[src/rtl/mux17_sparse_sched.sv]
// Issue scheduler for the registered 17:1 select mux: streams the lane index of
// every set mask bit in ascending order, or a single zero-lane select (16) for an empty mask.
module mux17_sparse_sched #(
  parameter int NUM_IN = 16,
  parameter int SEL_W  = 5,
  parameter int CNT_W  = 4
) (
  input  logic              clk,
  input  logic              reset,
  input  logic              mask_valid,
  input  logic [NUM_IN-1:0] mask,
  output logic              mask_ready,
  output logic              sel_valid,
  input  logic              sel_ready,
  output logic [SEL_W-1:0]  sel,
  output logic              last,
  output logic [CNT_W-1:0]  beat_idx,
  output logic              busy
);

  typedef enum logic {
    IDLE,
    ISSUE
  } state_t;

  state_t            r_state;
  logic [NUM_IN-1:0] r_pending;
  logic              r_empty_grp;
  logic [CNT_W-1:0]  r_beat_idx;

  logic [SEL_W-1:0]  w_low_idx;
  logic              w_one_left;
  logic              w_issue;
  logic              w_fire;
  logic              w_load;

  // NOTE: scanning downward with a default first lets the lowest set bit win and keeps this a pure mux, no latch.
  always_comb begin
    w_low_idx = '0;
    for (int i = NUM_IN - 1; i >= 0; i--) begin
      if (r_pending[i]) w_low_idx = SEL_W'(i);
    end
  end

  // Exactly one bit left when clearing the lowest set bit leaves nothing.
  assign w_one_left = (r_pending != '0) && ((r_pending & (r_pending - NUM_IN'(1))) == '0);

  assign w_issue    = (r_state == ISSUE);
  assign sel_valid  = w_issue;
  assign busy       = w_issue;
  assign sel        = !w_issue   ? '0 :
                      r_empty_grp ? SEL_W'(NUM_IN) : w_low_idx;
  assign last       = w_issue && (r_empty_grp || w_one_left);
  assign beat_idx   = r_beat_idx;

  // The last-beat fire frees the scheduler in the same cycle, giving bubble-free groups.
  assign mask_ready = !w_issue || (last && sel_ready);
  assign w_fire     = sel_valid && sel_ready;
  assign w_load     = mask_valid && mask_ready;

  // NOTE: all state uses non-blocking assignments so every register samples pre-edge values.
  always_ff @(posedge clk) begin
    if (reset) begin
      r_state     <= IDLE;
      r_pending   <= '0;
      r_empty_grp <= 1'b0;
      r_beat_idx  <= '0;
    end else if (w_load) begin
      r_state     <= ISSUE;
      r_pending   <= mask;
      r_empty_grp <= (mask == '0);
      r_beat_idx  <= '0;
    end else if (w_fire) begin
      if (last) begin
        r_state     <= IDLE;
        r_pending   <= '0;
        r_empty_grp <= 1'b0;
        r_beat_idx  <= '0;
      end else begin
        r_pending  <= r_pending & (r_pending - NUM_IN'(1));
        r_beat_idx <= r_beat_idx + CNT_W'(1);
      end
    end
  end

endmodule

[config.mk]
export PLATFORM = asap7
export DESIGN_NAME = mux17_sparse_sched
export DESIGN_NICKNAME = d
export VERILOG_FILES = /design/src/rtl/mux17_sparse_sched.sv
export SDC_FILE = /design/constraint.sdc
export NUM_CORES = 1
export LEC_CHECK = 0
export ABC_CLOCK_PERIOD_IN_PS = 880
export BUFFER_PORTS_ARGS = -buffer_cell BUFx2_ASAP7_75t_R
export CORE_MARGIN = 1
export CORE_UTILIZATION = 50
export CORNER = TC
export DETAILED_ROUTE_END_ITERATION = 7
export PLACE_DENSITY_LB_ADDON = 0.05
export SYNTH_ARGS = -nofsm -noshare
export SYNTH_HDL_FRONTEND = slang
export SYNTH_SLANG_ARGS = --single-unit
[constraint.sdc]
# times in ps, capacitances in fF
create_clock -name clk -period 880 [get_ports clk]
set_input_delay 220 -clock clk [delete_from_list [all_inputs] [get_ports clk]]
set_output_delay 220 -clock clk [all_outputs]
set_load 10 [all_outputs]
==> key figures, run 1 <==
Run status
  • Outcome: finished, final reports clean

CTS
  • CTS H-Tree Depth: 1
  • CTS Buf Count: 3
  • Clock Pin Slew Worst Setup and Hold Paths: 40 ps
  • Hold-fix buffers, CTS: 0
  • Clk root buf: BUFx2
  • Post-CTS sizing: 0
  • CTS tree: done
  • Setup Buffers After CTS: 0
  • Worst skew pair latency: 49 ps
  • CTS sink cnt: 22
  • Maximum clock path buffer count: 2

Power and ir drop
  • Final total power: 0.0953 mW
  • Sequential power share: 38.7%
  • P_sw: 0.0384 mW
  • Lkg Pwr: 21.9 nW
  • Cell internal pwr: 0.0569 mW
  • Max IR drop VDD: 0.000746 V
  • Switch share: 40.2%
  • PD cells: 3560 nW/um2
  • Clock power share: 16.0%
  • Gate power share: 45.3%

Global routing
  • Largest net degree at the start of global routing: 16
  • Vias in the first global route: 1945
  • Global route total overflow: 0
  • Global-route wire length before repair: 874 um
  • Total global-route track usage: 8.66%

Synthesis
  • Async SR Flop Fraction: 0%
  • Main combinational cell family by area after synthesis: compound AO/OA/AOI/OAI gates
  • Main synth FF type: DFFHQNx1
  • Post-synthesis compound-gate area fraction: 31.0%
  • Seq/Total Area, Yosys: 26.5%
  • Simple logic cell fraction of the synthesized area: 30.4%
  • Syn_nets: 222
  • Cells after Synth: 202
  • Fraction of the mapped netlist area in adder cells: 1.08%
  • Syn_area_per_cell: 0.120 um2
  • Netlist cell types: 38
  • Syn. warnings: 1
  • FF+latch count, synth: 22
  • XOR/XNOR Fraction of Synth Area: 0.663%
  • Mapped Area: 24.2 um2

Floorplan
  • I/O pin count: 33
  • Die Ht: 8.96 um
  • Rows: 25
  • Die area: 80.2 um2
  • Die extent in x: 8.96 um
  • Starting Density: 51.9%
  • Floorplan core area: 46.7 um2

Timing
  • RSZ-0062 raised after global routing: no
  • Fin. Hold Viols: 0
  • Endpoints failing setup: 0
  • Setup_tns: 0 ps
  • Skew final: 4.34 ps
  • Final worst path period share: 76.4%
  • Min Tclk post-route: 673 ps
  • Slew Limit Fails: 0
  • Worst-margin pin slew: 83.6 ps
  • Slew headroom: 73.9%
  • Fmax: 1490 MHz

Flow run
  • Max Cap Violations: 0

Routing
  • Drt wl/cell: 2.00 um
  • Routed Wire Length: 547 um
  • Starting DRT DRC Count: 48
  • M2 Wirelength: 200 um
  • Antenna-violating nets left: 0
  • Number of detailed-route iterations in the first pass: 4
  • Vias: 2037
  • Vias/cell: 7.46
  • M3 WL: 259 um
  • DRC violations left: 0
  • DR WL M4: 64 um

Worst setup path
  • WP data arrival: 453 ps
  • Critical path class: flip-flop to output pin
  • CP Launch Type: flip-flop
  • Worst path required time: 660 ps
  • Crit. End Element: output pin
  • Worst-path maximum fanout: 13
  • Worst Reg-to-Reg Cells: 8

Cells and area
  • Number of fill cells in the layout: 249
  • Design Area, Final: 26.7 um2
  • Layout area overhead: 10.5%
  • Final-stage net count: 244
  • Layout cell share with drive strength beyond 1: 37.2%
  • Antenna Cells: 0

Min path
  • WHS Path Cells: 2
  • Worst hold path class: flip-flop to flip-flop

Place
  • Port-buffer cells: 32
  • Post-place instance area: 26.4 um2
  • Routability Congestion: 0.542
  • Hpwl dp: 426 um
-- cell families (layout without fill, tap and decap cells) --
logic type | count (synthesis) | count (layout)
DFF | 22 | 22
AOI/OAI and AO/OA | 66 | 66
adders and majority gates | 2 | 2
and+or+nand+nor | 75 | 75
buffers and inverters | 36 | 57
xor gates and xnor gates | 1 | 1
-- synthesized netlist by cell type, drive strengths merged, types with 2 or more instances --
library cell  number  share of area, %
AO21              25               9.3
NOR2               7               2.5
AO22               2               1.1
AND4               8               3.4
INV               21               3.8
AO31               2               1.9
AND3               9               3.3
OR2                3               1.1
MAJ                2               1.1
NAND2             13               4.7
OR5                2              0.96
OA21               8               3.4
AND5               5               3.1
AND2              13               4.9
AOI21             10               4.8
OR4               10               4.3
OAI21              6               2.9
OR3                4               1.4
AO221              2               1.3
DFFHQN            22                27
OA211              7               3.4
BUF               15               6.6
-- metal layers --
metal  global-route usage [%]  vias to the layer above  share of wire, %
M7                          0                        -                 0
M3                       17.3                      176                47
M4                       2.10                       27                12
M1                          -                      773                 -
M2                       19.7                     1061                37
M5                       2.80                        0               4.2
M6                          0                        0                 0
-- sequential cells by signal, summed over array words and instances, names as in the netlist --
register	flops
busy	1
r_pending	16
r_empty_grp	1
beat_idx	4
-- power by group through the flow --
stage	clock [mW]	sequential (mW)	combinational [mW]
after global placement	0	0.0381	0.0428
after CTS	0.0153	0.0368	0.0430
after global routing	0.0160	0.0370	0.0447
after detailed placement	0	0.0381	0.0428
final	0.0153	0.0368	0.0432
after floorplan	0	0.0362	0.0415
-- layout make-up --
class,instances,area (um2),area share [%]
multi-input cells,144,15.3,57.1
flip-flops and latches,22,6.42,24.0
inverters,21,0.919,3.44
clock buffers,4,0.335,1.25
well taps,50,1.46,5.45
repair buffers,32,2.33,8.72
-- per-stage QoR --
| step | hold WS (ps) | std cells | utilization [%] | setup slack [ps] |
|---|---|---|---|---|
| final | 69.0 | 273 | 57.3 | 207 |
| after global routing | 73.0 | 273 | 57.3 | 196 |
| after CTS | 69.2 | 273 | 57.3 | 211 |
| after detailed placement | 70.4 | 269 | 56.6 | 273 |
| after global placement | 68.8 | 269 | 56.6 | 282 |
| after floorplan | 67.2 | 202 | - | 289 |
-- layout by cell type (no fill, tap or decap), drive strengths merged, types with 2 or more instances in the layout --
master  count
NOR2        7
AO21       25
AND4        8
OR3         4
OA21        8
OR5         2
AO221       2
MAJ         2
AND2       13
AND3        9
DFFHQN     22
AO31        2
AOI21      10
BUF        36
INV        21
NAND2      13
OR2         3
AO22        2
OA211       7
OR4        10
OAI21       6
AND5        5
-- path summary, 6_finish.rpt --
kind / from / to / slack (ps)
hold reg to reg: beat_idx[2] / beat_idx[2] / 69
setup / recovery: r_pending[1] / mask_ready / 207
setup reg to reg: r_pending[1] / r_pending[3] / 437
hold / removal: beat_idx[2] / beat_idx[2] / 69
-- worst max-delay path, stage by stage, from the launching register on --
cell and delay, ps:
DFFHQNx1 88, AND4x2 72, AND4x1 43, OA21x2 24
AND5x1 43, AO21x1 54, AO21x1 36, BUFx2 40
No activity file was read; power rests on OpenSTA's default activity.
==> inputs of run 2 (changes only) <==
--- a/config.mk
+++ b/config.mk
@@ -5,7 +5,8 @@
 export SDC_FILE = /design/constraint.sdc
 export NUM_CORES = 1
 export LEC_CHECK = 0
-export ABC_CLOCK_PERIOD_IN_PS = 880
+export ABC_AREA = 1
+export ABC_CLOCK_PERIOD_IN_PS = 570
 export BUFFER_PORTS_ARGS = -buffer_cell BUFx2_ASAP7_75t_R
 export CORE_MARGIN = 1
 export CORE_UTILIZATION = 50
==> constraint.sdc (replaced) <==
# times in ps, capacitances in fF
create_clock -name clk -period 570 [get_ports clk]
set_input_delay 142.5 -clock clk [delete_from_list [all_inputs] [get_ports clk]]
set_output_delay 142.5 -clock clk [all_outputs]
set_load 10 [all_outputs]
==> run 2 against run 1 <==
Net effect:
- setup slack worse by 180 ps
- synthesized cell count up 19%
- wire length up 2.2%
- flip-flop and latch count unchanged
- critical path depth up 4
- cell count up 18%
- clock power up 54%
- power up 52%
- hold slack better by 2.3 ps
- sequential power up 49%
- clock-buffer cell count unchanged
- critical path type unchanged
==> key figures, run 2 <==
Synthesis
  • Syn_nets: 260
  • Seq/Total Area, Yosys: 24.1%
  • Mapped Area: 26.6 um2
  • Top-count cell post-synth: NAND2x1
  • FF+latch count, synth: 22
  • Syn. warnings: 1
  • Cells after Synth: 240
  • Share of the synthesized area in the top cell type: 24.1%
  • Synth area leader: DFFHQNx1
  • Area contributors post-synth: DFFHQNx1, AOI21x1, NAND2x1, AO21x1, NOR2x1
  • Async SR Flop Fraction: 0%
  • Synth cell count leaders: NAND2x1, INVx1, AOI21x1
  • Main synth FF type: DFFHQNx1
  • Netlist cell types: 25
  • Syn_area_per_cell: 0.111 um2

Cells and area
  • Largest Register: r_pending
  • Layout area overhead: 13.8%
  • Layout cell share with drive strength beyond 1: 24.5%
  • Max reg flops: 16
  • Antenna Cells: 0
  • Core occupancy in the finished layout: 59.7%
  • Non-Filler Instances: 321
  • Highest-count cells in the layout ignoring fill and taps: NAND2x1, BUFx2, INVx1
  • Final-stage net count: 290
  • Most common cell after layout, fill and taps aside: NAND2x1

Timing
  • Setup_tns: 0 ps
  • Fin. Hold Viols: 0
  • Slew headroom: 63.4%
  • Skew final: 5.32 ps
  • Endpoints failing setup: 0
  • Fmax: 1830 MHz
  • Setup ws final: 24.5 ps
  • RSZ-0062 raised after global routing: no
  • Slew Limit Fails: 0
  • Worst-margin pin slew: 117 ps
  • Min Tclk post-route: 545 ps
  • Final worst path period share: 95.7%

Power and ir drop
  • PD cells: 4790 nW/um2
  • Lkg Pwr: 23.0 nW
  • P_sw: 0.0630 mW
  • Clock power share: 16.2%
  • Switch share: 43.4%
  • Sequential power share: 37.7%
  • Cell internal pwr: 0.0821 mW
  • Max IR drop VDD: 0.00113 V
  • Gate power share: 46.1%

Floorplan
  • I/O pin count: 33
  • Die Ht: 9.30 um
  • Die area: 86.5 um2
  • Die extent in x: 9.30 um
  • Rows: 26
  • Floorplan core area: 50.8 um2
  • Starting Density: 52.4%

Worst setup path
  • Buf+Inv Stages, Crit Path: 3
  • Worst path required time: 428 ps
  • Slowest stage delay, CP: 77 ps
  • CP Launch Type: flip-flop
  • Slowest cell on crit path: DFFHQNx1
  • Worst path top cell family by delay: simple AND/OR/NAND/NOR gates
  • Critical path, cell by cell: NAND2x1, NOR2x2, NAND2x2, INVx1, AOI21x1, NOR2x1, NAND2x1, OAI21x1, AOI21x1, INVx1, BUFx2
  • RR Startpoint: r_pending[3]
  • Flop-to-flop setup slack: 136 ps
  • Crit. End Element: output pin
  • Worst Reg-to-Reg Cells: 12
  • Critical path class: flip-flop to output pin
  • Worst R2R End: r_pending[12]
  • Worst-path maximum fanout: 7
  • WP data arrival: 403 ps

Routing
  • Number of detailed-route iterations in the first pass: 3
  • Antenna-violating nets left: 0
  • Starting DRT DRC Count: 12
  • Drt wl/cell: 1.74 um
  • Routed Wire Length: 559 um
  • Vias: 2090
  • Vias/cell: 6.51
  • DRC violations left: 0

Global routing
  • Total global-route track usage: 7.99%
  • Global-route wire length before repair: 904 um
  • Largest net degree at the start of global routing: 25
  • Global route total overflow: 0
  • Vias in the first global route: 2005

Min path
  • Hold EP: r_pending[13]
  • Min-delay src: r_pending[13]
  • WHS Path Cells: 2
  • Worst hold path class: flip-flop to flip-flop

Place
  • Routability Congestion: 0.573
  • Dpl ws: 87.3 ps
  • Port-buffer cells: 32
  • DP Cell Count: 317
  • Hpwl dp: 434 um

CTS
  • CTS sink cnt: 22
  • Hold-fix buffers, CTS: 0
  • CTS tree: done
  • Clock Pin Slew Worst Setup and Hold Paths: 42 ps
  • CTS Buf Count: 3
  • CTS H-Tree Depth: 1
  • Worst skew pair latency: 50 ps
  • Clk root buf: BUFx2
  • Maximum clock path buffer count: 2
  • Post-CTS sizing: 0
  • Setup Buffers After CTS: 0

Run status
  • Outcome: finished, final reports clean

Flow run
  • Max Cap Violations: 0
run 2: area by class of cell:
class	instances	area, um2
Multi-Input combinational cell	173	17.9
Fill cell	295	20.5
Tap cell	52	1.52
Clock buffer	4	0.335
Sequential cell	22	6.42
Timing Repair Buffer	36	2.68
Inverter	34	1.49
run 2: tightest hold or removal path, delay by kind of cell (launching register included):
kind,cells,cell delay (ps)
compound gates,2,31
flops,1,62
run 2: per-stage QoR:
stage / area, um2 / total power [mW] / hold slack, ps
after floorplan: 26.6 / 0.113 / 68.2
after global placement: 30.0 / 0.123 / 71.6
after detailed placement: 30.0 / 0.123 / 72.0
after CTS: 30.3 / 0.145 / 71.1
after global routing: 30.3 / 0.150 / 73.9
final: 30.3 / 0.145 / 71.3
run 2: worst max path at each step:
stage / from / cells past startpoint / end / slack [ps]
2_1_floorplan: r_pending[0] / 10 / mask_ready / 93
5_1_grt: r_pending[3] / 11 / mask_ready / 11
6_report: r_pending[3] / 11 / mask_ready / 25
4_1_cts: r_pending[3] / 11 / mask_ready / 25
3_3_place_gp: r_pending[0] / 11 / mask_ready / 93
3_5_place_dp: r_pending[3] / 11 / mask_ready / 87
run 2: kinds of logic (layout without fill, tap and decap cells):
kind of cell	after synthesis	after routing	share of synthesized area, %
buf+inv	45	74	8.81
compound gates	85	85	35.9
flops	22	22	24.1
simple gates	87	87	30.7
xor+xnor	1	1	0.602
run 2: power by group through the flow:
stage	Combinational [mW]	Clock, mW	Sequential (mW)
after global placement	0.0667	0	0.0567
after global routing	0.0697	0.0251	0.0550
after detailed placement	0.0665	0	0.0567
final	0.0669	0.0235	0.0547
after floorplan	0.0572	0	0.0563
after CTS	0.0667	0.0238	0.0547
run 2: routing by layer:
layer	up-vias	track usage (%)	wire length (um)
M2	1095	19.7	230
M1	854	-	-
M6	0	0	0
M3	120	14.8	256
M4	21	2.06	50
M7	-	0	0
M5	0	2.30	21
==> inputs of run 3 (changes only) <==
--- a/config.mk
+++ b/config.mk
@@ -6,7 +6,7 @@
 export NUM_CORES = 1
 export LEC_CHECK = 0
 export ABC_AREA = 1
-export ABC_CLOCK_PERIOD_IN_PS = 570
+export ABC_CLOCK_PERIOD_IN_PS = 520
 export BUFFER_PORTS_ARGS = -buffer_cell BUFx2_ASAP7_75t_R
 export CORE_MARGIN = 1
 export CORE_UTILIZATION = 50
==> constraint.sdc (replaced) <==
# times in ps, capacitances in fF
create_clock -name clk -period 520 [get_ports clk]
set_input_delay 130 -clock clk [delete_from_list [all_inputs] [get_ports clk]]
set_output_delay 130 -clock clk [all_outputs]
set_load 10 [all_outputs]
==> run 3 against run 2 <==
Net effect:
- critical path depth increased by 1
- power increased by 11%
- sequential share of layout area decreased by 0.67 points
- core utilization increased by 2.2 points
- cell count increased by 4.0%
- largest cell class unchanged
==> key figures, run 3 (synthesis results as in run 2) <==
Timing
  • Endpoints failing setup: 0
  • Min Tclk post-route: 505 ps
  • Fin. Hold Viols: 0
  • Skew final: 6.48 ps
  • Slew Limit Fails: 0
  • Slew headroom: 63.3%
  • Setup ws final: 15.4 ps
  • Worst-margin pin slew: 117 ps
  • Fmax: 1980 MHz
  • Final worst path period share: 97.0%

CTS
  • CTS Buf Count: 3
  • Maximum clock path buffer count: 2
  • CTS H-Tree Depth: 1
  • Clk root buf: BUFx2
  • Worst skew pair latency: 52 ps
  • Clock Pin Slew Worst Setup and Hold Paths: 44 ps
  • CTS sink cnt: 22
  • Hold-fix buffers, CTS: 0
  • CTS tree: done

Routing
  • Routed Wire Length: 564 um
  • Drt wl/cell: 1.69 um
  • Vias: 2135
  • Starting DRT DRC Count: 16
  • DRC violations left: 0
  • Antenna-violating nets left: 0
  • Vias/cell: 6.39
  • Number of detailed-route iterations in the first pass: 2

Floorplan
  • Die Ht: 9.30 um
  • Die area: 86.5 um2
  • Floorplan core area: 50.8 um2
  • Die extent in x: 9.30 um
  • Starting Density: 52.4%
  • I/O pin count: 33
  • Rows: 26

Power and ir drop
  • Switch share: 43.7%
  • Cell internal pwr: 0.0903 mW
  • P_sw: 0.0702 mW
  • Lkg Pwr: 25.1 nW
  • Max IR drop VDD: 0.00130 V
  • Sequential power share: 37.0%
  • PD cells: 5100 nW/um2
  • Clock power share: 14.8%
  • Gate power share: 48.1%

Run status
  • Outcome: finished, final reports clean

Place
  • Dpl ws: 64.2 ps
  • Hpwl dp: 435 um
  • DP Cell Count: 317
  • Routability Congestion: 0.531
  • Port-buffer cells: 32

Worst setup path
  • Flop-to-flop setup slack: 91 ps
  • Worst-path maximum fanout: 7
  • Critical path class: flip-flop to output pin
  • RR Startpoint: r_pending[1]
  • Critical path, cell by cell: NAND2x2, NOR2x2, NAND2x2, INVx1, NAND2x1, NAND2x1, NOR2x1, NAND2x1, OAI21x1, AOI21x1, INVx1, BUFx3
  • Slowest cell on crit path: DFFHQNx2
  • Crit. End Element: output pin
  • Worst R2R End: r_pending[12]
  • Worst path top cell family by delay: simple AND/OR/NAND/NOR gates
  • CP dominant cell by count: NAND2x1
  • Worst Reg-to-Reg Cells: 13
  • CP Launch Type: flip-flop
  • Buf+Inv Stages, Crit Path: 3
  • Worst path required time: 390 ps
  • WP data arrival: 375 ps
  • Slowest stage delay, CP: 80 ps

Cells and area
  • Final-stage net count: 303
  • Largest Register: r_pending
  • Number of fill cells in the layout: 318
  • Layout area overhead: 18.1%
  • Antenna Cells: 0
  • Layout cell share with drive strength beyond 1: 28.7%
  • Max reg flops: 16
  • Non-Filler Instances: 334
  • Highest-count cells in the layout ignoring fill and taps: NAND2x1, INVx1, BUFx2
  • Most common cell after layout, fill and taps aside: NAND2x1

Min path
  • Worst hold path class: flip-flop to flip-flop
  • Min-delay src: r_pending[13]
  • WHS Path Cells: 2
  • Hold EP: r_pending[13]

Global routing
  • Total global-route track usage: 8.27%
  • Largest net degree at the start of global routing: 25
  • Vias in the first global route: 2064
  • Global route total overflow: 0
  • Global-route wire length before repair: 914 um

Flow run
  • Max Cap Violations: 0
-- run 3: changes by cell type in the layout (fill, tap and decap cells not counted) --
cell,change
BUFx2,-1
BUFx3,+14
BUFx4f,-1
DFFHQNx1,-2
DFFHQNx2,+2
INVx3,+1
-- run 3: layer usage --
metal	vias to the layer above	routed length, um	global-route usage, %
M5	0	22	2.55
M7	-	0	0
M3	133	248	15.3
M4	24	61	2.39
M2	1098	232	19.9
M6	0	0	0
M1	880	-	-
-- run 3: layout make-up --
class	count	area [um2]	share of cell area, %
repair buffers	49	3.83	12.2
clock inverters	1	0.0729	0.232
inverters	34	1.49	4.73
clock buffers	3	0.219	0.695
flip-flops and latches	22	6.44	20.5
multi-input cells	173	17.9	56.8
well taps	52	1.52	4.82
-- run 3: worst max path at each step --
| stage | start | end | slack, ps | depth (start not counted) |
|---|---|---|---|---|
| 2_1_floorplan | r_pending[0] | mask_ready | 55 | 10 |
| 3_3_place_gp | r_pending[0] | mask_ready | 68 | 12 |
| 3_5_place_dp | r_pending[0] | mask_ready | 64 | 12 |
| 4_1_cts | r_pending[0] | mask_ready | 2 | 12 |
| 5_1_grt | r_pending[1] | mask_ready | -1 | 12 |
| 6_report | r_pending[1] | mask_ready | 15 | 12 |
-- run 3: what timing repair did --
action | in CTS | in global routing
setup buffers | 0 | 13
pin swaps | 0 | 2
setup endpoints to repair | 1 | 1
gates resized for setup | 1 | 2
-- run 3: through the flow --
step                hold slack, ps  setup TNS (ps)  total power [mW]  util [%]  cell area (um2)
floorplan                     68.2               0             0.124         -             26.6
global placement              70.5               0             0.135      59.0             30.0
detailed placement            71.7               0             0.135      59.0             30.0
CTS                           70.8               0             0.157      59.6             30.3
global route                  75.1           -1.30             0.166      61.9             31.4
finish                        70.8               0             0.160      61.9             31.4
-- run 3: power by group through the flow --
stage	Combinational (mW)	Sequential, mW	Clock (mW)
after global routing	0.0809	0.0597	0.0254
after detailed placement	0.0729	0.0622	0
after global placement	0.0730	0.0622	0
after floorplan	0.0627	0.0617	0
after CTS	0.0731	0.0600	0.0243
final	0.0772	0.0594	0.0238
-- run 3: worst min-delay path, delay by kind of cell, from the launching register on --
kind / cells / cell delay [ps]
AOI/OAI and AO/OA: 2 / 31
DFF: 1 / 61
